This run uses the IHP SG13G2 PDK with a modified .lib file. The gates' delay, capacitance and power values were changed, so the results differ from those of the original IHP SG13G2. The other PDK files (.lef, .gds, wire RC) are unchanged.

**src/rtl/cordic_vec_if.sv**
```systemverilog
// Request/response bundle for cordic_vec: first-quadrant vector in, angle and magnitude out.
interface cordic_vec_if;
   localparam int unsigned IN_W  = 16;
   localparam int unsigned ANG_W = 16;
   localparam int unsigned MAG_W = 18;

   logic [IN_W-1:0]  x;
   logic [IN_W-1:0]  y;
   logic             in_valid;
   logic             ready;
   logic             out_valid;
   logic [ANG_W-1:0] angle;
   logic [MAG_W-1:0] mag;

   modport master (
      output x, y, in_valid,
      input  ready, out_valid, angle, mag
   );

   modport slave (
      input  x, y, in_valid,
      output ready, out_valid, angle, mag
   );
endinterface

```
**src/rtl/cordic_vec.sv**
```systemverilog
// Iterative vectoring-mode CORDIC: first-quadrant (x, y) -> atan2(y, x) and magnitude.
// Define CORDIC_VEC_GAIN_COMP_EN to scale mag by 1/K; otherwise mag is the raw K-scaled xr.
module cordic_vec #(
   parameter int unsigned MAX_ITER = 16
) (
   input  logic        clk,
   input  logic        rstb,
   cordic_vec_if.slave bus
);
   localparam int unsigned IN_W  = 16;
   localparam int unsigned XR_W  = 19;
   localparam int unsigned YR_W  = 18;
   localparam int unsigned ZR_W  = 18;
   localparam int unsigned ANG_W = 16;
   localparam int unsigned MAG_W = 18;
   localparam int unsigned IT_W  = 4;
   localparam logic [IT_W-1:0] LAST_ITER = IT_W'(MAX_ITER - 1);

   typedef enum logic [1:0] {
      IDLE = 2'd0,
      ITER = 2'd1,
      DONE = 2'd2
   } state_t;

   state_t                  state_q, state_d;
   logic signed [XR_W-1:0]  xr_q, xr_d;
   logic signed [YR_W-1:0]  yr_q, yr_d;
   logic signed [ZR_W-1:0]  zr_q, zr_d;
   logic [IT_W-1:0]         iter_q, iter_d;
   logic                    zero_q, zero_d;
   logic                    ready_q, ready_d;
   logic                    out_valid_q, out_valid_d;
   logic [ANG_W-1:0]        angle_q, angle_d;
   logic [MAG_W-1:0]        mag_q, mag_d;

   logic [ANG_W-1:0]        gamma_mem;
   logic signed [ZR_W-1:0]  gamma_s;
   logic signed [YR_W-1:0]  y_shift;
   logic signed [XR_W-1:0]  x_shift;
   logic                    y_nonneg;
   logic [ANG_W-1:0]        angle_c;
   logic [MAG_W-1:0]        mag_c;

   // atan(2^-i) with pi/2 == 2^16
   always_comb begin
      gamma_mem = '0;
      case (iter_q)
         4'd0:  gamma_mem = 16'd32768;
         4'd1:  gamma_mem = 16'd19344;
         4'd2:  gamma_mem = 16'd10221;
         4'd3:  gamma_mem = 16'd5188;
         4'd4:  gamma_mem = 16'd2604;
         4'd5:  gamma_mem = 16'd1303;
         4'd6:  gamma_mem = 16'd652;
         4'd7:  gamma_mem = 16'd326;
         4'd8:  gamma_mem = 16'd163;
         4'd9:  gamma_mem = 16'd81;
         4'd10: gamma_mem = 16'd41;
         4'd11: gamma_mem = 16'd20;
         4'd12: gamma_mem = 16'd10;
         4'd13: gamma_mem = 16'd5;
         4'd14: gamma_mem = 16'd3;
         4'd15: gamma_mem = 16'd1;
      endcase
   end

   assign gamma_s  = ZR_W'(gamma_mem);
   assign y_shift  = yr_q >>> iter_q;
   assign x_shift  = xr_q >>> iter_q;
   assign y_nonneg = ~yr_q[YR_W-1];

   // Accumulated angle saturates into the 16-bit output range
   always_comb begin
      if (zr_q[ZR_W-1]) begin
         angle_c = '0;
      end else if (zr_q[ANG_W]) begin
         angle_c = '1;
      end else begin
         angle_c = zr_q[ANG_W-1:0];
      end
   end

`ifdef CORDIC_VEC_GAIN_COMP_EN
   localparam int unsigned     PROD_W   = MAG_W + 16;
   localparam logic [15:0]     GAIN_INV = 16'd39797;
   assign mag_c = MAG_W'((PROD_W'(xr_q[MAG_W-1:0]) * PROD_W'(GAIN_INV)) >> 16);
`else
   assign mag_c = xr_q[MAG_W-1:0];
`endif

   // Next-state and next-register values
   always_comb begin
      state_d     = state_q;
      xr_d        = xr_q;
      yr_d        = yr_q;
      zr_d        = zr_q;
      iter_d      = iter_q;
      zero_d      = zero_q;
      ready_d     = ready_q;
      out_valid_d = out_valid_q;
      angle_d     = angle_q;
      mag_d       = mag_q;

      case (state_q)
         IDLE: begin
            if (bus.in_valid && ready_q) begin
               xr_d        = XR_W'(bus.x);
               yr_d        = YR_W'(bus.y);
               zr_d        = '0;
               iter_d      = '0;
               zero_d      = (bus.x == IN_W'(0)) && (bus.y == IN_W'(0));
               ready_d     = 1'b0;
               out_valid_d = 1'b0;
               state_d     = ITER;
            end
         end

         ITER: begin
            if (y_nonneg) begin
               xr_d = xr_q + XR_W'(y_shift);
               yr_d = YR_W'(XR_W'(yr_q) - x_shift);
               zr_d = zr_q + gamma_s;
            end else begin
               xr_d = xr_q - XR_W'(y_shift);
               yr_d = YR_W'(XR_W'(yr_q) + x_shift);
               zr_d = zr_q - gamma_s;
            end
            iter_d = iter_q + IT_W'(1);
            if (iter_q == LAST_ITER) begin
               state_d = DONE;
            end
         end

         DONE: begin
            angle_d     = zero_q ? '0 : angle_c;
            mag_d       = zero_q ? '0 : mag_c;
            out_valid_d = 1'b1;
            ready_d     = 1'b1;
            state_d     = IDLE;
         end

         default: begin
            state_d     = IDLE;
            ready_d     = 1'b1;
            out_valid_d = 1'b0;
            angle_d     = '0;
            mag_d       = '0;
         end
      endcase
   end

   always_ff @(posedge clk or negedge rstb) begin
      if (!rstb) begin
         state_q     <= IDLE;
         xr_q        <= '0;
         yr_q        <= '0;
         zr_q        <= '0;
         iter_q      <= '0;
         zero_q      <= 1'b0;
         ready_q     <= 1'b1;
         out_valid_q <= 1'b0;
         angle_q     <= '0;
         mag_q       <= '0;
      end else begin
         state_q     <= state_d;
         xr_q        <= xr_d;
         yr_q        <= yr_d;
         zr_q        <= zr_d;
         iter_q      <= iter_d;
         zero_q      <= zero_d;
         ready_q     <= ready_d;
         out_valid_q <= out_valid_d;
         angle_q     <= angle_d;
         mag_q       <= mag_d;
      end
   end

   assign bus.ready     = ready_q;
   assign bus.out_valid = out_valid_q;
   assign bus.angle     = angle_q;
   assign bus.mag       = mag_q;
endmodule

```
**src/flat_wrapper.sv**
```systemverilog
// flat-port wrapper written by rule: the top's interface ports become plain ports
module cordic_vec_flat 
#(
   parameter int unsigned MAX_ITER = 16
)
  (clk, rstb, bus_x, bus_y, bus_in_valid, bus_ready, bus_out_valid, bus_angle, bus_mag);
  cordic_vec_if bus_i ();
  input  logic clk;
  input  logic rstb;
  input wire logic [$bits(bus_i.x)-1:0] bus_x;
  input wire logic [$bits(bus_i.y)-1:0] bus_y;
  input wire logic [$bits(bus_i.in_valid)-1:0] bus_in_valid;
  output wire logic [$bits(bus_i.ready)-1:0] bus_ready;
  output wire logic [$bits(bus_i.out_valid)-1:0] bus_out_valid;
  output wire logic [$bits(bus_i.angle)-1:0] bus_angle;
  output wire logic [$bits(bus_i.mag)-1:0] bus_mag;
  assign bus_i.x = bus_x;
  assign bus_i.y = bus_y;
  assign bus_i.in_valid = bus_in_valid;
  assign bus_ready = bus_i.ready;
  assign bus_out_valid = bus_i.out_valid;
  assign bus_angle = bus_i.angle;
  assign bus_mag = bus_i.mag;
  cordic_vec #(.MAX_ITER(MAX_ITER)) u_core (.clk(clk), .rstb(rstb), .bus(bus_i));
endmodule
```
**config.mk**
```make
export PLATFORM = ihp-sg13g2
export DESIGN_NAME = cordic_vec_flat
export DESIGN_NICKNAME = d
export VERILOG_FILES = /design/src/rtl/cordic_vec_if.sv /design/src/rtl/cordic_vec.sv /design/src/flat_wrapper.sv
export SDC_FILE = /design/constraint.sdc
export NUM_CORES = 1
export LEC_CHECK = 0
export BUFFER_PORTS_ARGS = -buffer_cell sg13g2_buf_2
export CAP_MARGIN = 10
export CELL_PAD_IN_SITES_DETAIL_PLACEMENT = 0
export CELL_PAD_IN_SITES_GLOBAL_PLACEMENT = 1
export CORE_MARGIN = 17
export CORE_UTILIZATION = 44
export DETAILED_ROUTE_END_ITERATION = 8
export LIB_FILES = /design/modified/sg13g2_stdcell_typ_1p20V_25C.lib
export PLACE_DENSITY_LB_ADDON = 0.1
export SKIP_LAST_GASP = 1
export SYNTH_ARGS = -nofsm -noshare
export SYNTH_HDL_FRONTEND = slang
export SYNTH_SLANG_ARGS = --single-unit
```
**constraint.sdc**
```tcl
create_clock -name clk -period 2.8 [get_ports clk]
set_clock_uncertainty 0.2 [all_clocks]
set_input_delay 0.28 -clock clk [delete_from_list [all_inputs] [get_ports clk]]
set_output_delay 0.28 -clock clk [all_outputs]
set_load 0.02 [all_outputs]
```
**ihp-sg13g2_excerpts/config.mk**
```make
# From ihp-sg13g2/config.mk (excerpt)
# A value set with ?= is a default, which the design's own settings replace.
export DONT_USE_CELLS += \
sg13g2_lgcp_1 \
sg13g2_sighold \
sg13g2_slgcp_1 \
sg13g2_dfrbp_2
export IO_PLACER_V ?= Metal2
export IO_PLACER_H ?= Metal3
export MIN_ROUTING_LAYER    ?= Metal2
export MAX_ROUTING_LAYER    ?= Metal5
```
**ihp-sg13g2_excerpts/tech.lef**
```lef
# From ihp-sg13g2/lef/sg13g2_tech.lef (excerpt)
LAYER Metal2
  TYPE ROUTING ;
  DIRECTION VERTICAL ;
  PITCH 0.48 ;
  WIDTH 0.20 ;
END Metal2
LAYER Metal3
  TYPE ROUTING ;
  DIRECTION HORIZONTAL ;
  PITCH 0.42 ;
  WIDTH 0.20 ;
END Metal3
LAYER Metal4
  TYPE ROUTING ;
  DIRECTION VERTICAL ;
  PITCH 0.48 ;
  WIDTH 0.20 ;
END Metal4
LAYER Metal5
  TYPE ROUTING ;
  DIRECTION HORIZONTAL ;
  PITCH 0.42 ;
  WIDTH 0.20 ;
END Metal5
# From ihp-sg13g2/lef/sg13g2_stdcell.lef (excerpt)
SITE CoreSite
  CLASS CORE ;
  SIZE 0.48 BY 3.78 ;
END CoreSite
```
**ihp-sg13g2_excerpts/setRC.tcl**
```tcl
# From ihp-sg13g2/setRC.tcl (excerpt)
# Resistance in kohm and capacitance in pF, per um of wire. Final timing uses extracted values instead.
set_layer_rc -layer Metal2 -resistance 2.53519E-03 -capacitance 1.69121E-04
set_layer_rc -layer Metal3 -resistance 1.54329E-03 -capacitance 1.82832E-04
set_layer_rc -layer Metal4 -resistance 6.31424E-04 -capacitance 1.66454E-04
set_layer_rc -layer Metal5 -resistance 6.84051E-04 -capacitance 8.57431E-05
set_wire_rc -signal -resistance 2.07259E-03 -capacitance 1.73072E-04
set_wire_rc -clock -resistance 2.48603E-03 -capacitance 1.44812E-04
```
**ihp-sg13g2_excerpts/modified/cells.lib**
```liberty
/* modified .lib: these are not the original PDK's values */
/* An excerpt, not the whole library; the values are the modified ones that the flow read. It holds,
   for a selection of cell families, the type with the most instances after synthesis of the first
   run. It also covers part of the worst setup path after layout of the first run. Delay tables are
   given for some arcs of that path, cut to the rows and columns near its slews and loads. Where
   several tables fit an arc's edges, the slowest sets its delay; tables that set no delay on this
   path are left out. Further tables are examples, with their first few index points only.
   Everything else is left out. */
/* /design/modified/sg13g2_stdcell_typ_1p20V_25C.lib (modified) */
library (sg13g2_stdcell_typ_1p20V_25C) {
  delay_model : table_lookup;
  capacitive_load_unit (1,pf);
  leakage_power_unit : "1pW";
  time_unit : "1ns";
  voltage_unit : "1V";
  input_threshold_pct_fall : 50;
  input_threshold_pct_rise : 50;
  nom_voltage : 1.2;
  output_threshold_pct_fall : 50;
  output_threshold_pct_rise : 50;
  slew_lower_threshold_pct_fall : 20;
  slew_lower_threshold_pct_rise : 20;
  slew_upper_threshold_pct_fall : 80;
  slew_upper_threshold_pct_rise : 80;
  power_lut_template (POWER_7x7ds1) {
    variable_1 : input_transition_time;
    variable_2 : total_output_net_capacitance;
  }
  lu_table_template (TIMING_DELAY_7x7ds1) {
    variable_1 : input_net_transition;
    variable_2 : total_output_net_capacitance;
  }
  power_lut_template (passive_POWER_7x1ds1) {
    variable_1 : input_transition_time;
  }
  cell (sg13g2_a21oi_1) {
    area : 9.072;
    cell_leakage_power : 115.622;
    pin (Y) {
      direction : "output";
      function : "!((A1*A2)+B1)";
      max_capacitance : 0.3;
    }
    pin (A1) {
      direction : "input";
      capacitance : 0.00304406;
    }
    pin (A2) {
      direction : "input";
      capacitance : 0.00307998;
    }
    pin (B1) {
      direction : "input";
      capacitance : 0.00290707;
    }
  }
  cell (sg13g2_a221oi_1) {
    area : 14.5152;
    pin (Y) {
      direction : "output";
      function : "!((A1*A2)+(B1*B2)+C1)";
      max_capacitance : 0.3;
      timing () {
        related_pin : "B2";
        timing_sense : negative_unate;
        timing_type : combinational;
        when : "(A1 * !A2 * B1 * !C1)";
        cell_rise (TIMING_DELAY_7x7ds1) {
          index_1 ("0.0186, 0.0966, 0.174");
          index_2 ("0.001, 0.0234");
          values ( \
            "0.103043, 0.294624", \
            "0.130816, 0.324086", \
            "0.151189, 0.349767" \
          );
        }
      }
    }
    pin (A1) {
      direction : "input";
      capacitance : 0.00299622;
    }
    pin (A2) {
      direction : "input";
      capacitance : 0.00303249;
    }
    pin (B1) {
      direction : "input";
      capacitance : 0.00295378;
    }
    pin (B2) {
      direction : "input";
      capacitance : 0.0030508;
    }
    pin (C1) {
      direction : "input";
      capacitance : 0.00288446;
    }
  }
  cell (sg13g2_and2_1) {
    area : 9.072;
    cell_leakage_power : 247.698;
    pin (X) {
      direction : "output";
      function : "(A*B)";
      max_capacitance : 0.3;
      timing () {
        related_pin : "A";
        timing_sense : positive_unate;
        timing_type : combinational;
        cell_rise (TIMING_DELAY_7x7ds1) {
          index_1 ("0.0186, 0.0966, 0.174");
          index_2 ("0.001, 0.0234, 0.039");
          values ( \
            "0.0583418, 0.118872, 0.157331", \
            "0.0866687, 0.148056, 0.186447", \
            "0.105258, 0.167372, 0.205962" \
          );
        }
      }
    }
    pin (A) {
      direction : "input";
      capacitance : 0.00249171;
    }
    pin (B) {
      direction : "input";
      capacitance : 0.0024854;
    }
  }
  cell (sg13g2_buf_1) {
    area : 7.2576;
    cell_leakage_power : 173.198;
    pin (X) {
      direction : "output";
      function : "A";
      max_capacitance : 0.3;
    }
    pin (A) {
      direction : "input";
      capacitance : 0.00269343;
    }
  }
  cell (sg13g2_buf_2) {
    area : 9.072;
    pin (X) {
      direction : "output";
      function : "A";
      max_capacitance : 0.6;
      timing () {
        related_pin : "A";
        timing_sense : positive_unate;
        timing_type : combinational;
        cell_fall (TIMING_DELAY_7x7ds1) {
          index_1 ("0.0186, 0.0966");
          index_2 ("0.001, 0.0468, 0.078");
          values ( \
            "0.039681, 0.0796692, 0.102509", \
            "0.0632637, 0.104097, 0.126992" \
          );
        }
      }
    }
    pin (A) {
      direction : "input";
      capacitance : 0.00311692;
    }
  }
  cell (sg13g2_dfrbpq_1) {
    area : 48.9888;
    cell_leakage_power : 490.095;
    pin (Q) {
      direction : "output";
      function : "IQ";
      max_capacitance : 0.3;
    }
    pin (CLK) {
      direction : "input";
      capacitance : 0.00265889;
      internal_power () {
        rise_power (passive_POWER_7x1ds1) {
          index_1 ("0.0186, 0.0966, 0.174");
          values ( \
            "0.0145818, 0.0140719, 0.0141067" \
          );
        }
      }
    }
    pin (D) {
      direction : "input";
      capacitance : 0.00136284;
    }
    pin (RESET_B) {
      direction : "input";
      capacitance : 0.00488319;
    }
    ff (IQ,IQN) {
      clear : "RESET_B'";
      clocked_on : "CLK";
      next_state : "D";
    }
  }
  cell (sg13g2_dfrbpq_2) {
    area : 50.8032;
    pin (Q) {
      direction : "output";
      function : "IQ";
      max_capacitance : 0.6;
      timing () {
        related_pin : "CLK";
        timing_sense : non_unate;
        timing_type : rising_edge;
        cell_rise (TIMING_DELAY_7x7ds1) {
          index_1 ("0.0186, 0.0966, 0.174");
          index_2 ("0.001, 0.0468, 0.078");
          values ( \
            "0.142357, 0.203358, 0.240383", \
            "0.174274, 0.235267, 0.272264", \
            "0.196108, 0.257088, 0.29405" \
          );
        }
      }
    }
    pin (CLK) {
      direction : "input";
      capacitance : 0.0026679;
    }
    pin (D) {
      direction : "input";
      capacitance : 0.00136635;
    }
    pin (RESET_B) {
      direction : "input";
      capacitance : 0.00492549;
    }
    ff (IQ,IQN) {
      clear : "RESET_B'";
      clocked_on : "CLK";
      next_state : "D";
    }
  }
  cell (sg13g2_inv_1) {
    area : 5.4432;
    cell_leakage_power : 92.6147;
    pin (Y) {
      direction : "output";
      function : "!(A)";
      max_capacitance : 0.3;
      timing () {
        related_pin : "A";
        timing_sense : negative_unate;
        timing_type : combinational;
        cell_rise (TIMING_DELAY_7x7ds1) {
          index_1 ("0.0186, 0.0966, 0.174");
          index_2 ("0.001, 0.0234, 0.039");
          values ( \
            "0.0162461, 0.0670686, 0.101228", \
            "0.0314684, 0.100629, 0.13615", \
            "0.0390728, 0.127214, 0.166877" \
          );
        }
      }
    }
    pin (A) {
      direction : "input";
      capacitance : 0.00321154;
    }
  }
  cell (sg13g2_mux2_1) {
    area : 18.144;
    cell_leakage_power : 209.388;
    pin (X) {
      direction : "output";
      function : "(!S*A0)+(S*A1)";
      max_capacitance : 0.3;
      internal_power () {
        related_pin : "S";
        rise_power (POWER_7x7ds1) {
          index_1 ("0.0186, 0.0966, 0.174");
          index_2 ("0.001, 0.0234");
          values ( \
            "0.00798756, 0.00832249", \
            "0.00790718, 0.00822512", \
            "0.00787972, 0.00813536" \
          );
        }
      }
    }
    pin (A0) {
      direction : "input";
      capacitance : 0.00378155;
    }
    pin (A1) {
      direction : "input";
      capacitance : 0.00392307;
    }
    pin (S) {
      direction : "input";
      capacitance : 0.00686842;
    }
  }
  cell (sg13g2_mux4_1) {
    area : 38.1024;
    pin (X) {
      direction : "output";
      function : "(A0*(!S0*!S1))+(A1*(S0*!S1))+(A2*(!S0*S1))+(A3*(S0*S1))";
      max_capacitance : 0.3;
      timing () {
        related_pin : "A3";
        timing_sense : positive_unate;
        timing_type : combinational;
        cell_fall (TIMING_DELAY_7x7ds1) {
          index_1 ("0.0186, 0.0966, 0.174");
          index_2 ("0.0234, 0.039");
          values ( \
            "0.227332, 0.263369", \
            "0.254729, 0.290998", \
            "0.277646, 0.313753" \
          );
        }
      }
    }
    pin (A0) {
      direction : "input";
      capacitance : 0.00378406;
    }
    pin (A1) {
      direction : "input";
      capacitance : 0.00375325;
    }
    pin (A2) {
      direction : "input";
      capacitance : 0.00378223;
    }
    pin (A3) {
      direction : "input";
      capacitance : 0.00386622;
    }
    pin (S0) {
      direction : "input";
      capacitance : 0.0112183;
    }
    pin (S1) {
      direction : "input";
      capacitance : 0.00682455;
    }
  }
  cell (sg13g2_nand2_1) {
    area : 7.2576;
    cell_leakage_power : 67.4338;
    pin (Y) {
      direction : "output";
      function : "!(A*B)";
      max_capacitance : 0.3;
    }
    pin (A) {
      direction : "input";
      capacitance : 0.00328996;
    }
    pin (B) {
      direction : "input";
      capacitance : 0.00339506;
    }
  }
  cell (sg13g2_nand2_2) {
    area : 10.8864;
    pin (Y) {
      direction : "output";
      function : "!(A*B)";
      max_capacitance : 0.6;
      timing () {
        related_pin : "A";
        timing_sense : negative_unate;
        timing_type : combinational;
        cell_fall (TIMING_DELAY_7x7ds1) {
          index_1 ("0.0186, 0.0966, 0.174");
          index_2 ("0.001, 0.0468");
          values ( \
            "0.0219296, 0.101505", \
            "0.0384447, 0.134209", \
            "0.0477629, 0.162616" \
          );
        }
      }
    }
    pin (A) {
      direction : "input";
      capacitance : 0.00637445;
    }
    pin (B) {
      direction : "input";
      capacitance : 0.00651297;
    }
  }
  cell (sg13g2_nor2_1) {
    area : 7.2576;
    cell_leakage_power : 135.995;
    pin (Y) {
      direction : "output";
      function : "!(A+B)";
      max_capacitance : 0.3;
    }
    pin (A) {
      direction : "input";
      capacitance : 0.00291905;
    }
    pin (B) {
      direction : "input";
      capacitance : 0.0028023;
    }
  }
  cell (sg13g2_nor3_2) {
    area : 16.3296;
    pin (Y) {
      direction : "output";
      function : "!(A+B+C)";
      max_capacitance : 0.6;
      timing () {
        related_pin : "C";
        timing_sense : negative_unate;
        timing_type : combinational;
        cell_fall (TIMING_DELAY_7x7ds1) {
          index_1 ("0.0186, 0.0966");
          index_2 ("0.001, 0.0468");
          values ( \
            "0.0122728, 0.0420217", \
            "0.0242987, 0.0680182" \
          );
        }
      }
    }
    pin (A) {
      direction : "input";
      capacitance : 0.0055293;
    }
    pin (B) {
      direction : "input";
      capacitance : 0.00552173;
    }
    pin (C) {
      direction : "input";
      capacitance : 0.00534898;
    }
  }
  cell (sg13g2_o21ai_1) {
    area : 9.072;
    cell_leakage_power : 132.972;
    pin (Y) {
      direction : "output";
      function : "!((A1+A2)*B1)";
      max_capacitance : 0.3;
      timing () {
        related_pin : "A1";
        timing_sense : negative_unate;
        timing_type : combinational;
        cell_rise (TIMING_DELAY_7x7ds1) {
          index_1 ("0.0186, 0.0966");
          index_2 ("0.001, 0.0234");
          values ( \
            "0.062831, 0.210209", \
            "0.0896274, 0.24067" \
          );
        }
      }
      internal_power () {
        related_pin : "B1";
        rise_power (POWER_7x7ds1) {
          index_1 ("0.0186, 0.0966, 0.174");
          index_2 ("0.001, 0.0234, 0.039");
          values ( \
            "0.0022785, 0.00296946, 0.0029592", \
            "0.00207216, 0.00265191, 0.00270434", \
            "0.00227165, 0.00245729, 0.00264074" \
          );
        }
      }
    }
    pin (A1) {
      direction : "input";
      capacitance : 0.00306811;
    }
    pin (A2) {
      direction : "input";
      capacitance : 0.00303995;
    }
    pin (B1) {
      direction : "input";
      capacitance : 0.00292076;
    }
  }
  cell (sg13g2_or2_1) {
    area : 9.072;
    cell_leakage_power : 94.2139;
    pin (X) {
      direction : "output";
      function : "(A+B)";
      max_capacitance : 0.3;
      timing () {
        related_pin : "A";
        timing_sense : positive_unate;
        timing_type : combinational;
        cell_fall (TIMING_DELAY_7x7ds1) {
          index_1 ("0.0186, 0.0966");
          index_2 ("0.001, 0.0234");
          values ( \
            "0.0630552, 0.107016", \
            "0.0830198, 0.127539" \
          );
        }
      }
    }
    pin (A) {
      direction : "input";
      capacitance : 0.00234531;
    }
    pin (B) {
      direction : "input";
      capacitance : 0.00218226;
    }
  }
  cell (sg13g2_xnor2_1) {
    area : 14.5152;
    cell_leakage_power : 344.738;
    pin (Y) {
      direction : "output";
      function : "!(A^B)";
      max_capacitance : 0.3;
    }
    pin (A) {
      direction : "input";
      capacitance : 0.00539692;
    }
    pin (B) {
      direction : "input";
      capacitance : 0.00488478;
    }
  }
  cell (sg13g2_xor2_1) {
    area : 14.5152;
    pin (X) {
      direction : "output";
      function : "(A^B)";
      max_capacitance : 0.3;
      timing () {
        related_pin : "A";
        timing_sense : non_unate;
        timing_type : combinational;
        cell_rise (TIMING_DELAY_7x7ds1) {
          index_1 ("0.0186, 0.0966");
          index_2 ("0.001, 0.0234");
          values ( \
            "0.0540281, 0.175414", \
            "0.0803524, 0.205866" \
          );
        }
      }
    }
    pin (A) {
      direction : "input";
      capacitance : 0.00551546;
    }
    pin (B) {
      direction : "input";
      capacitance : 0.00493019;
    }
  }
}
```
(results with the modified .lib)
; ---- Word level (Yosys, flattened, before mapping)
; Memory sizes are Yosys's and may differ from the RTL's.
; Index checks and enable logic that the tools add are counted.
[word_totals]
rom_bits = 256
ff_bits = 98
mem_count = 1
out_inout_bits = 36
wordCells = 60
inputBits = 35
[mem_list]
columns = memory, depth, width, rd, rd_ports_with_merged_regs, wr, line_no
row1 = (no name shown), 16, 16, 1, 0, 0, cordic_vec.sv:47  ; case (iter_q)
[classes]
addsub = 7
reduce_logical = 11
n_bitwise = 1
n_eq_ne = 5
n_mux = 23
shift = 2
[op_table]
columns = operator, count
row1 = case mux 18 bit (2 select lines), 3
row2 = 2-to-1 mux 18 bit, 5
row3 = 2-to-1 mux 16 bit, 3
row4 = 2-to-1 mux 19 bit, 2
row5 = case mux 19 bit (2 select lines), 1
row6 = logical NOT 16 bit, 2
row7 = case mux 16 bit (2 select lines), 1
row8 = adder 19 x 18 -> 19 bit, 1
row9 = >>> shifter 19 x 4 -> 18 bit, 1
row10 = subtractor 19 x 18 -> 19 bit, 1
row11 = adder 18 x 17 -> 18 bit, 1
row12 = adder 18 bit, 1
row13 = >>> shifter 18 x 4 -> 18 bit, 1
row14 = subtractor 18 x 17 -> 18 bit, 1
row15 = subtractor 18 bit, 1
row16 = case mux 4 bit (2 select lines), 1
row17 = AND reduction 2 bit, 4
row18 = "adder 4 x 1 -> 4 bit, second input constant", 1
row19 = "equality test 4 bit, second input constant", 1
row20 = 2-to-1 mux 2 bit, 2
row21 = 2-to-1 mux 4 bit, 1
row22 = "inequality test 2 x 1 -> 1 bit, second input constant", 2
row23 = case mux 2 bit (2 select lines), 1
row24 = case mux 1 bit (3 select lines), 1
row25 = 9 further kinds, 10

; ---- Logic depth before layout (Yosys ltp)
; Gate-level depths: netlist of the first run.
[depth]
depth_word = 4
ltp_mapped = 26
depth_no_buf = 18

; ---- Worst setup path before layout of the first run
; OpenSTA, ideal clock, no wires.
[synth_path]
kind = flip-flop to flip-flop
from = reg u_core.iter_q[0]
to = reg u_core.yr_q[17]
setup_time_ns = 0.101
synth_period_minus_slack_ns = 2.723
n_path_buf = 4
path_stages_with_launch = 23
arrival_time_ns = 2.423
t_required_ns = 2.499
path_slack_ns = 0.077
path_cell_list = dfrbpq_1 -> buf_16 -> buf_16 -> buf_16 -> buf_16 -> mux2_1 -> mux4_1 -> mux2_2 -> nor3_1 -> nand4_1 -> o21ai_1 -> xnor2_1 -> and2_1 -> nor2b_2 -> a221oi_1 -> nand3_1 -> a21oi_2 -> a21o_1 -> nand4_1 -> nand3_1 -> a22oi_1 -> xnor2_1 -> a21o_1
[synth_via]
elab_chain_cells = 4
elab_cells_between_ends = 5
cone_classes = 2 x add/sub / 1 x shift / 2 x mux
[synth_rtl]
columns = item, line_no
row1 = from (decl), cordic_vec.sv:29  ; logic [IT_W-1:0] iter_q, iter_d;
row2 = from (signal assigned), cordic_vec.sv:169  ; iter_q <= iter_d;
row3 = >>> shifter 19 x 4 -> 18 bit (*), cordic_vec.sv:69  ; assign x_shift = xr_q >>> iter_q;
row4 = subtractor 18 bit or adder 18 bit (tied branches), "cordic_vec.sv:121, cordic_vec.sv:125"
row5 = 2-to-1 mux 18 bit (*), cordic_vec.sv:119  ; if (y_nonneg) begin
row6 = case mux 18 bit (2 select lines) (*), cordic_vec.sv:104  ; case (state_q)
row7 = to (signal assigned), cordic_vec.sv:167  ; yr_q <= yr_d;
row8 = to (decl), cordic_vec.sv:27  ; logic signed [YR_W-1:0] yr_q, yr_d;
; Every way passes the cells marked *; elsewhere a longest branch is shown, timed or not.
; A chain may end at the register's enable or synchronous reset.

; ---- Final worst setup path of the first run
[layout_path]
from = reg u_core.iter_q[0]
to = reg u_core.xr_q[15]
[layout_via]
elab_chain_cells = 4
elab_cells_between_ends = 5
cone_classes = 2 x add/sub / 1 x shift / 2 x mux
[layout_rtl]
columns = item, line_no
row1 = >>> shifter 18 x 4 -> 18 bit (*), cordic_vec.sv:68  ; assign y_shift = yr_q >>> iter_q;
row2 = adder 19 x 18 -> 19 bit or subtractor 19 x 18 -> 19 bit (tied branches), "cordic_vec.sv:120, cordic_vec.sv:124"
row3 = 2-to-1 mux 19 bit (*), cordic_vec.sv:119
row4 = case mux 19 bit (2 select lines) (*), cordic_vec.sv:104
row5 = to (signal assigned), cordic_vec.sv:166  ; xr_q <= xr_d;
row6 = to (decl), cordic_vec.sv:26  ; logic signed [XR_W-1:0] xr_q, xr_d;
; Marked as above.

; ---- Cells and area after synthesis of the first run, for the excerpt's cell types
[synth_cells_by_type]
columns = cell_type, count, total_area_um2
row1 = o21ai_1, 184, 1669.2
row2 = inv_1, 119, 647.7
row3 = buf_1, 111, 805.6
row4 = nand2_1, 110, 798.3
row5 = nor2_1, 103, 747.5
row6 = dfrbpq_1, 98, 4800.9
row7 = a21oi_1, 81, 734.8
row8 = mux2_1, 55, 997.9
row9 = xnor2_1, 47, 682.2
row10 = a221oi_1, 36, 522.5
row11 = mux4_1, 34, 1295.5
row12 = and2_1, 34, 308.4
row13 = or2_1, 24, 217.7
row14 = xor2_1, 20, 290.3
row15 = buf_2, 14, 127.0
row16 = nor3_2, 1, 16.3
row17 = nand2_2, 1, 10.9
row18 = other types (22), 349, 3958.3
row19 = total, 1421, 18631.4

; ---- Cell delays on the worst setup path of the routed design of the first run
; Extracted parasitics: loads include the wires, and delays are computed at the effective capacitance, not at the whole load.
[layout_launch]
kind = flip-flop to flip-flop
launch_clock_arrival_ns = 0.2052
[layout_arcs]
columns = cell_type, pins, edges, wire_delay_in_ns, in_slew_ns, fanout, load_cap_pF, cell_delay_ns, t_out_ns
row1 = dfrbpq_2, CLK -> Q, rise -> rise, 0.0000, 0.0206, 2, 0.0238, 0.1734, 0.3786
row2 = buf_8, A -> X, rise -> rise, 0.0002, 0.0510, 8, 0.0767, 0.0657, 0.4445
row3 = buf_1, A -> X, rise -> rise, 0.0003, 0.0329, 1, 0.0086, 0.0506, 0.4954
row4 = mux2_1, S -> X, rise -> fall, 0.0001, 0.0284, 1, 0.0058, 0.1412, 0.6367
row5 = mux4_1, A3 -> X, fall -> fall, 0.0000, 0.0388, 2, 0.0251, 0.2381, 0.8748
row6 = or2_1, A -> X, fall -> fall, 0.0007, 0.0929, 2, 0.0091, 0.0982, 0.9738
row7 = nand3b_1, A_N -> Y, fall -> fall, 0.0001, 0.0305, 2, 0.0078, 0.0970, 1.0708
row8 = buf_2, A -> X, fall -> fall, 0.0000, 0.0710, 4, 0.0169, 0.0695, 1.1403
row9 = buf_1, A -> X, fall -> fall, 0.0002, 0.0253, 1, 0.0050, 0.0425, 1.1830
row10 = a21o_1, A2 -> X, fall -> fall, 0.0000, 0.0165, 3, 0.0140, 0.1317, 1.3147
row11 = o21ai_1, A1 -> Y, fall -> rise, 0.0001, 0.0566, 1, 0.0048, 0.1012, 1.4160
row12 = nand4_1, B -> Y, rise -> fall, 0.0000, 0.0790, 2, 0.0098, 0.1291, 1.5451
row13 = [4 not listed], --, --, --, --, --, --, --, --
row14 = buf_2, A -> X, rise -> rise, 0.0001, 0.1330, 2, 0.0126, 0.0800, 1.9959
row15 = nand2_2, A -> Y, rise -> fall, 0.0001, 0.0263, 2, 0.0092, 0.0381, 2.0341
row16 = a221oi_1, C1 -> Y, fall -> rise, 0.0001, 0.0312, 1, 0.0051, 0.0925, 2.1266
row17 = buf_2, A -> X, rise -> rise, 0.0000, 0.1279, 2, 0.0112, 0.0776, 2.2043
row18 = nor3_2, C -> Y, rise -> fall, 0.0001, 0.0246, 2, 0.0143, 0.0220, 2.2264
row19 = a21oi_2, A1 -> Y, fall -> rise, 0.0002, 0.0252, 3, 0.0191, 0.0946, 2.3213
row20 = buf_1, A -> X, rise -> rise, 0.0003, 0.0987, 1, 0.0057, 0.0632, 2.3848
row21 = buf_2, A -> X, rise -> rise, 0.0001, 0.0227, 2, 0.0128, 0.0494, 2.4343
row22 = o21ai_1, A2 -> Y, rise -> fall, 0.0001, 0.0238, 1, 0.0065, 0.0603, 2.4947
row23 = xor2_1, A -> X, fall -> rise, 0.0001, 0.0654, 2, 0.0080, 0.1084, 2.6032
row24 = o21ai_1, A2 -> Y, rise -> fall, 0.0000, 0.0864, 1, 0.0037, 0.0677, 2.6709
row25 = a221oi_1, B2 -> Y, fall -> rise, 0.0000, 0.0562, 1, 0.0040, 0.1423, 2.8132
[layout_capture]
arrival_time_ns = 2.8133
t_required_ns = 2.6798
path_slack_ns = -0.1335

(results with the modified .lib)
==> flow_summary.toml, run 1 <==
[route]
vias_after_detailed_routing = 11760
post_drt_antenna_nets = 0
dr.first_iter.drc_count = 871
drcViolationCount = 0
post_drt_wl_per_cell_um = 28.6
drt-vias-per-instance = 6.57
routed_wirelength_um = 51200
dr_pass1_iterations = 7

[sta]
hold_slack_ns = 0.0216
final_min_period_over_clock_period_pct = 105
timing_worst_slew_pin_value_ns = 0.343
achievable-frequency_mhz = 341
period_minus_slack_ns = 2.93
final_setup_violating_endpoints = 11
finalHoldViolCount = 0
maxSlewHeadroom_pct = 86.3
drv_fanout = 1
drv_slew = 0
post-route-worst-setup-slack_ns = -0.133
grt_setup_unrepaired = "true"

[layout]
postLayoutCoreUtil_pct = 54.8
num-fill-cells = 2430
final_nets = 1813
final_layout_size_suffix_gt1_share_pct = 12.1
antenna_diode_instance_count = 0
areaGrowthSynthToFinish_pct = 20.9

[global_routing]
largest_net_degree_at_the_start_of_global_routing = 17
initial_antenna_violation_count = 0
first_pass_grt_wire_length_um = 76600
gr-usage-all-layers_pct = 11.4
grt_remaining_overflow = 0
first_global_vias = 11165

[placed_design]
gpl.final_weighted_congestion = 0.516
hpwl_reported_at_the_end_of_detailed_placement_um = 40700
buffer_ports.inserted = 70

[floorplan]
num_tap_cells = 0
design.die.area_sq_mm = 0.0575
floorplan.initialDensity_pct = 45.3
die_width_um = 240
pin_count = 71
die_height_um = 240
fp.coreArea_sq_mm = 0.0412
placementRows = 53

[cts]
cts_sinks = 98
tritoncts.num_buffers = 17
max-clock-path-buffers = 2
cts_root_buffer = "buf_8"
cts_tree = "built"
register_clock_pin_slew_on_the_reported_worst_setup_and_hold_paths_ns = 0.02
worstSkewPairLatency_ns = 0.21
htree_num_levels = 4

[worst_setup_path]
critical_path.max_stage_delay_ns = 0.24
worst-setup-path-type = "reg -> reg"
crit_start_category = "flop"
worstPathRequired_ns = 2.68
worst_path_max_delay_cell = "mux4_1"
arrival_ns = 2.81
crit_path_end_kind = "flop"
critPathMaxFanout = 8

[yosys]
seq_cells_post_synth = 98
ys_warn_count = 1
synth.cells.most_frequent = "o21ai_1 (184), inv_1 (119), buf_1 (111)"
post_synth_main_area_contributors = "dfrbpq_1 (26%), o21ai_1 (9.0%), mux4_1 (7.0%)"
number_of_distinct_library_cells_after_synthesis = 39
syn-cell-area_sq_mm = 0.0186
post_synthesis_area_per_instance_sq_um = 13.1
synth_top_cell_area_share_pct = 25.8
ys.flop_type = "dfrbpq_1"
seq_area_frac_synth_pct = 25.8
post-synth-top-count-cell = "o21ai_1"
syn_inst = 1421
syn_nets = 1456
synthDominantAreaCellType = "dfrbpq_1"

[run]
max_cap_check_violation_count = 0

[hold_path]
min-delay-path-class = "in -> reg"

[outcome]
failed_checks = "max-fanout violations, negative setup slack"
status = "finished, violations left"
[worst max-delay path, delay by kind of cell, from the launching register on]
kind,cells,cell delay (ns)
buffers and inverters,9,0.58
flip-flops,1,0.17
multiplexers,2,0.38
AO/OA/AOI/OAI,8,0.84
AND/OR/NAND/NOR,7,0.52
XOR/XNOR,1,0.11
[per-stage QoR]
step                      instance area (sq um)  setup TNS (ns)  setup WS (ns)  std cells
after floorplan                           18600               0         0.0767       1421
after global placement                    20500          -0.113        -0.0402       1673
after detailed placement                  20500          -0.429        -0.0931       1673
after CTS                                 21800         -0.0480        -0.0276       1747
after global routing                      22500           -3.77         -0.323       1790
final                                     22500          -0.780         -0.133       1790
[metal layers]
layer | routed length (um) | part of all wire (%) | vias to the layer above | GRT usage (%)
Metal1 | - | - | 5851 | -
Metal3 | 22900 | 45 | 446 | 18.6
Metal4 | 3020 | 5.9 | 6 | 0.220
Metal2 | 25100 | 49 | 5457 | 28.0
Metal5 | 61 | 0.12 | - | 0
[placed cells by master (no fill, tap or decap), drive strengths merged, types with 15 or more instances in the layout]
master,n
mux4,34
or2,24
nor3,41
nand2,111
inv,121
nand3,50
mux2,56
nor2,103
a221oi,36
nand4,19
nor2b,19
nand2b,32
xnor2,47
and2,34
nor4,21
o21ai,184
or3,15
dfrbpq,98
buf,501
xor2,20
a21oi,87
a22oi,66
a21o,30
[path summary, 6_finish.rpt]
path / from / endpoint / slack, ns / cells after the start
setup / recovery: u_core.iter_q[0] / u_core.xr_q[15] / -0.13 / 27
hold / removal: bus_y[5] / u_core.yr_q[5] / 0.02 / 3
setup reg to reg: u_core.iter_q[0] / u_core.xr_q[15] / -0.13 / 27
hold reg to reg: u_core.bus.angle[7] / u_core.bus.angle[7] / 0.04 / 2
max in group asynchronous: rstb / u_core.xr_q[14] / 1.73 / 5
min in group asynchronous: rstb / u_core.zr_q[17] / 0.05 / 1
[flip-flops by register name, indices dropped and copies added, names as in the netlist]
signal	cells
u_core.bus.out_valid	1
u_core.xr_q	19
u_core.iter_q	4
u_core.zero_q	1
u_core.bus.angle	16
u_core.zr_q	18
u_core.bus.mag	18
u_core.yr_q	18
u_core.state_q	2
u_core.bus.ready	1
[cells by family after synthesis]
group                  synth area share (%)
multiplexers                           12.4
flip-flops                             25.8
buffers and inverters                  10.4
AO/OA/AOI/OAI                          22.1
AND/OR/NAND/NOR                        24.1
XOR/XNOR                               5.22
[layout make-up]
type | instances | area [sq um] | share of cell area (%)
Multi-Input combinational cell | 1064 | 12000 | 53.3
Sequential cell | 98 | 4810 | 21.3
Clock buffer | 31 | 851 | 3.78
Inverter | 121 | 668 | 2.96
Timing Repair Buffer | 476 | 4190 | 18.6
[repair_timing]
action / 4_1_cts / 5_1_grt
pin swaps: 32 / 87
resized for setup: 18 / 67
hold buffers: 6 / 0
setup buffers: 37 / 55
setup endpoints to repair: 11 / 20
hold endpoints to repair: 6 / 0
Power of run 1 is not shown: default switching activity piles up to over one toggle a cycle in this logic, so the estimate is an artifact.
==> inputs of run 2 (changes only) <==
--- a/config.mk
+++ b/config.mk
@@ -5,12 +5,13 @@
 export SDC_FILE = /design/constraint.sdc
 export NUM_CORES = 1
 export LEC_CHECK = 0
+export ABC_AREA = 1
 export BUFFER_PORTS_ARGS = -buffer_cell sg13g2_buf_2
 export CAP_MARGIN = 10
 export CELL_PAD_IN_SITES_DETAIL_PLACEMENT = 0
 export CELL_PAD_IN_SITES_GLOBAL_PLACEMENT = 1
 export CORE_MARGIN = 17
-export CORE_UTILIZATION = 44
+export CORE_UTILIZATION = 43
 export DETAILED_ROUTE_END_ITERATION = 8
 export LIB_FILES = /design/modified/sg13g2_stdcell_typ_1p20V_25C.lib
 export PLACE_DENSITY_LB_ADDON = 0.1
(results with the modified .lib)
==> flow_summary.toml, run 2 <==
[worst_setup_path]
crit-reg2reg-capture = "u_core.xr_q[17]"
cell_with_the_most_instances_on_the_worst_path = "nor2b_2"
crit_buf_inv = 5
crit_start_category = "flop"
worst-setup-path-type = "reg -> reg"
gate_family_responsible_for_the_most_delay_along_the_worst_path = "simple AND/OR/NAND/NOR gates"
r2r_slack_ns = 0.55
critPathMaxFanout = 7
critPathLaunch = "u_core.iter_q[0]"
critical_path.max_stage_delay_ns = 0.29
arrival_ns = 2.15
worst_path_max_delay_cell = "dfrbpq_1"
reg2reg_launch_point = "u_core.iter_q[0]"
worstPathRequired_ns = 2.70
crit_path_end_kind = "flop"
number_of_cells_traversed_by_the_worst_register_to_register_path = 33
path_depth = 33

[cts]
register_clock_pin_slew_on_the_reported_worst_setup_and_hold_paths_ns = 0.02
worstSkewPairLatency_ns = 0.21
cts_sinks = 98
postCtsSetupBuffers = 0
tritoncts.num_buffers = 17
total_of_cells_resized_after_clock_tree_synthesis = 0
cts_tree = "built"
ctsHoldBuffers = 0
cts_root_buffer = "buf_8"
max-clock-path-buffers = 2
htree_num_levels = 4

[global_routing]
largest_net_degree_at_the_start_of_global_routing = 17
first_global_vias = 10123
first_pass_grt_wire_length_um = 64800
gr-usage-all-layers_pct = 9.85
initial_antenna_violation_count = 0
grt_remaining_overflow = 0

[layout]
postLayoutCoreUtil_pct = 46.9
final_layout_size_suffix_gt1_share_pct = 13.7
final_nets = 1773
antenna_diode_instance_count = 0
mostFrequentLayoutCells = "nor2_1 (525), inv_1 (254), nor3_1 (174)"
num-fill-cells = 2653
most_common_cell_after_layout_fill_and_taps_aside = "nor2_1"
largest_register = "u_core.xr_q"
largest_register_ff_count = 19
finalNonFillerCells = 1750
areaGrowthSynthToFinish_pct = 7.12

[yosys]
synthSimpleGateAreaFrac_pct = 48.3
synth_compound_area_share_pct = 9.64
post-synth-top-count-cell = "nor2_1"
post_synth_main_area_contributors = "dfrbpq_1 (27%), nor2_1 (21%), nor3_1 (8.9%)"
synth.cells.most_frequent = "nor2_1 (525), inv_1 (254), nor3_1 (174)"
seq_cells_post_synth = 98
post_synthesis_area_per_instance_sq_um = 11.1
synthDominantAreaCellType = "dfrbpq_1"
synthXorXnorAreaFrac_pct = 1.14
number_of_distinct_library_cells_after_synthesis = 33
dominant_combinational_cell_family_by_area_after_synthesis = "simple AND/OR/NAND/NOR gates"
seq_area_frac_synth_pct = 27.0
syn_nets = 1646
ys.flop_type = "dfrbpq_1"
syn-cell-area_sq_mm = 0.0178
synth_top_cell_area_share_pct = 27.0
ys_warn_count = 1
muxShareOfSynthArea_pct = 0
syn_inst = 1611

[route]
dr_pass1_iterations = 4
drcViolationCount = 0
routed_wirelength_um = 41400
post_drt_antenna_nets = 0
post_drt_wl_per_cell_um = 23.7
drt-vias-per-instance = 5.81
dr.first_iter.drc_count = 571
vias_after_detailed_routing = 10159

[sta]
final_min_period_over_clock_period_pct = 80.4
grt_setup_unrepaired = "false"
finalHoldViolCount = 0
achievable-frequency_mhz = 444
final_setup_violating_endpoints = 0
period_minus_slack_ns = 2.25
hold_slack_ns = 0.0355
maxSlewHeadroom_pct = 89.4
setup-tns-final_ns = 0
timing_worst_slew_pin_value_ns = 0.266
post-route-worst-setup-slack_ns = 0.550
drv_slew = 0
drv_fanout = 1

[pwr]
power.combinational.fraction_pct = 1.2
cell_internal_pwr_w = 0.00337
switching_power_w = 0.000552
ir_worst_vdd_uv = 5370
switching_share_of_total_power_pct = 14.1
power.static_leakage_nw = 2030
share_clk_of_total_power_pct = 35.7
power_density_mw_per_mm2 = 206
power.sequential.fraction_pct = 63.1

[floorplan]
die_height_um = 237
pin_count = 71
floorplan.initialDensity_pct = 43.8
fp.coreArea_sq_mm = 0.0407
num_tap_cells = 0
placementRows = 53
die_width_um = 237
design.die.area_sq_mm = 0.0564

[outcome]
failed_checks = "max-fanout violations"
status = "finished, violations left"

[placed_design]
hpwl_reported_at_the_end_of_detailed_placement_um = 34300
gpl.final_weighted_congestion = 0.486
buffer_ports.inserted = 70
dp_worst_setup_slack_ns = 0.579
numPlacedInstances = 1719

[hold_path]
hold_path_startpoint = "bus_x[3]"
hold_path_end = "u_core.xr_q[3]"
timing.hold.worst_path_depth = 3
min-delay-path-class = "in -> reg"

[run]
max_cap_check_violation_count = 0
run 2: layer usage:
metal / up-vias / track usage, % / share of wire (%) / wire length, um
Metal1: 5395 / - / - / -
Metal2: 4588 / 23.5 / 51 / 21200
Metal3: 173 / 16.5 / 46 / 19000
Metal4: 3 / 0.0468 / 2.8 / 1140
Metal5: - / 0 / 0.031 / 13
run 2: logic make-up (layout without fill, tap and decap cells):
kind of cell | Yosys count | in the layout
simple gates | 996 | 996
buf+inv | 332 | 471
flops | 98 | 98
compound gates | 171 | 171
xor+xnor | 14 | 14
run 2: power by group through the flow:
stage	Sequential, W	Combinational, W	Clock, W
final	0.00247	0.0000482	0.00140
after global routing	0.00247	0.0000539	0.00148
after CTS	0.00247	0.0000491	0.00142
after detailed placement	0.00249	0.0000488	0
after global placement	0.00249	0.0000483	0
after floorplan	0.00249	0.00000486	0
run 2: worst max path at each step:
| stage | endpoint |
|---|---|
| 2_1_floorplan | u_core.yr_q[16] |
| 4_1_cts | u_core.xr_q[17] |
| 3_3_place_gp | u_core.yr_q[15] |
| 3_5_place_dp | u_core.xr_q[17] |
| 6_report | u_core.xr_q[17] |
| 5_1_grt | u_core.yr_q[17] |
run 2: worst min-delay path: stages:
cell	delay [ns]
buf_2	0.04
a221oi_1	0.05
inv_1	0.02
run 2: through the flow:
stage	cell area, sq um	power (W)
finish	19100	0.00392
floorplan	17800	0.00250
CTS	19100	0.00394
detailed placement	18200	0.00254
global placement	18200	0.00254
global route	19100	0.00400
run 2: layout make-up:
cell class / count / area [sq um] / area share [%]
clock buffers: 31 / 851 / 4.46
flip-flops and latches: 98 / 4800 / 25.2
repair buffers: 170 / 1360 / 7.13
multi-input cells: 1181 / 10500 / 55.2
inverters: 270 / 1540 / 8.08
(Power assumes the default switching activity.)
==> inputs of run 3 (changes only) <==
--- a/config.mk
+++ b/config.mk
@@ -5,13 +5,13 @@
 export SDC_FILE = /design/constraint.sdc
 export NUM_CORES = 1
 export LEC_CHECK = 0
-export ABC_AREA = 1
+export ABC_AREA = 0
 export BUFFER_PORTS_ARGS = -buffer_cell sg13g2_buf_2
 export CAP_MARGIN = 10
 export CELL_PAD_IN_SITES_DETAIL_PLACEMENT = 0
 export CELL_PAD_IN_SITES_GLOBAL_PLACEMENT = 1
 export CORE_MARGIN = 17
-export CORE_UTILIZATION = 43
+export CORE_UTILIZATION = 44
 export DETAILED_ROUTE_END_ITERATION = 8
 export LIB_FILES = /design/modified/sg13g2_stdcell_typ_1p20V_25C.lib
 export PLACE_DENSITY_LB_ADDON = 0.1
==> constraint.sdc (replaced) <==
create_clock -name clk -period 2 [get_ports clk]
set_clock_uncertainty 0.2 [all_clocks]
set_input_delay 0.2 -clock clk [delete_from_list [all_inputs] [get_ports clk]]
set_output_delay 0.2 -clock clk [all_outputs]
set_load 0.02 [all_outputs]
(results with the modified .lib)
==> flow_summary.toml, run 3 (same netlist as run 1, synthesis figures left out) <==
[floorplan]
pin_count = 71
floorplan.initialDensity_pct = 45.3
fp.coreArea_sq_mm = 0.0412
die_width_um = 240
num_tap_cells = 0
die_height_um = 240
design.die.area_sq_mm = 0.0575
placementRows = 53

[outcome]
status = "finished, violations left"
failed_checks = "max-fanout violations, negative setup slack"

[layout]
most_common_cell_after_layout_fill_and_taps_aside = "buf_1"
largest_register = "u_core.xr_q"
final_layout_size_suffix_gt1_share_pct = 14.2
multi_input_comb_area_sq_mm = 0.0121
final_nets = 2110
postLayoutCoreUtil_pct = 61.2
antenna_diode_instance_count = 0
mostFrequentLayoutCells = "buf_1 (544), o21ai_1 (184), buf_2 (181)"
num-fill-cells = 2367
areaGrowthSynthToFinish_pct = 35.3
regArea_sq_mm = 0.00480
largest_register_ff_count = 19

[global_routing]
largest_net_degree_at_the_start_of_global_routing = 17
first_pass_grt_wire_length_um = 86500
first_global_vias = 12834
grt_remaining_overflow = 0
initial_antenna_violation_count = 0
gr-usage-all-layers_pct = 12.8

[sta]
drv_slew = 0
timing_worst_slew_pin_value_ns = 0.342
period_minus_slack_ns = 2.90
finalHoldViolCount = 0
post-route-worst-setup-slack_ns = -0.896
final_min_period_over_clock_period_pct = 145
setup-tns-final_ns = -22.19
drv_fanout = 1
final_setup_violating_endpoints = 43
grt_setup_unrepaired = "true"
maxSlewHeadroom_pct = 86.4
achievable-frequency_mhz = 345

[worst_setup_path]
arrival_ns = 2.80
crit_start_category = "flop"
cell_with_the_most_instances_on_the_worst_path = "buf_2"
crit_path_end_kind = "flop"
worst-setup-path-type = "reg -> reg"
critical_path.max_stage_delay_ns = 0.23
critPathMaxFanout = 6
worstPathRequired_ns = 1.91
worst_path_max_delay_cell = "mux4_1"

[route]
wl_metal4_um = 3430
post_drt_wl_per_cell_um = 26.4
dr.first_iter.drc_count = 924
vias_after_detailed_routing = 12771
drt-vias-per-instance = 6.12
dr_pass1_iterations = 5
metal3WireLength_um = 24000
post_drt_antenna_nets = 0
routed_wirelength_um = 55000
wl_metal2_um = 27600
drcViolationCount = 0

[cts]
tritoncts.num_buffers = 17
register_clock_pin_slew_on_the_reported_worst_setup_and_hold_paths_ns = 0.02
worstSkewPairLatency_ns = 0.20
cts_root_buffer = "buf_8"
htree_num_levels = 4
max-clock-path-buffers = 2
cts_tree = "built"
cts_sinks = 98

[placed_design]
gpl.final_weighted_congestion = 0.501
hpwl_reported_at_the_end_of_detailed_placement_um = 43100
buffer_ports.inserted = 70

[run]
max_cap_check_violation_count = 0

[hold_path]
min-delay-path-class = "in -> reg"
run 3: worst max-delay path, delay by kind of cell, from the launching register on:
kind            cells  cell delay (ns)
buf+inv             8             0.48
xor+xnor            1             0.12
flops               1             0.18
simple gates        6             0.53
compound gates      9             0.93
mux                 2             0.36
run 3: cell type report:
| cell class | instances | share of cell area [%] |
|---|---|---|
| multi-input combinational | 1064 | 48.0 |
| clock buffer | 31 | 3.38 |
| sequential | 98 | 19.1 |
| timing repair buffer | 773 | 26.9 |
| inverter | 121 | 2.64 |
run 3: worst paths after layout:
| kind | end | slack [ns] | from | depth (start not counted) |
|---|---|---|---|---|
| setup reg to reg | u_core.xr_q[16] | -0.90 | u_core.iter_q[0] | 26 |
| hold / removal | u_core.yr_q[11] | 0.02 | bus_y[11] | 4 |
| setup / recovery | u_core.xr_q[16] | -0.90 | u_core.iter_q[0] | 26 |
| max in group asynchronous | u_core.bus.mag[8] | 0.93 | rstb | 5 |
| hold reg to reg | u_core.bus.angle[12] | 0.04 | u_core.bus.angle[12] | 2 |
| min in group asynchronous | u_core.yr_q[14] | 0.21 | rstb | 2 |
run 3: layer usage:
metal / part of all wire, % / GRT usage, %
Metal4: 6.2 / 1.37
Metal5: 0.080 / 0
Metal3: 44 / 19.7
Metal2: 50 / 31.3
run 3: stage by stage:
step | hold WS (ns) | setup slack [ns] | instance area (sq um) | cells
2_1_floorplan | 0.0472 | -0.696 | 18700 | 1421
3_3_place_gp | 0.0364 | -0.776 | 22700 | 1931
3_5_place_dp | 0.0391 | -0.882 | 22700 | 1932
4_1_cts | 0.00193 | -0.786 | 25200 | 2126
5_1_grt | 0.0156 | -1.06 | 25200 | 2087
6_report | 0.0223 | -0.896 | 25200 | 2087
run 3: repair_timing:
| action | in CTS | in global routing |
|---|---|---|
| endpoints found under the setup margin | 43 | 44 |
| hold buffers | 26 | 0 |
| hold endpoints to repair | 29 | 0 |
| setup buffers | 143 | 57 |
| pin swaps | 101 | 117 |
| gates resized for setup | 39 | 56 |
Power of run 3 is left out for the same reason.
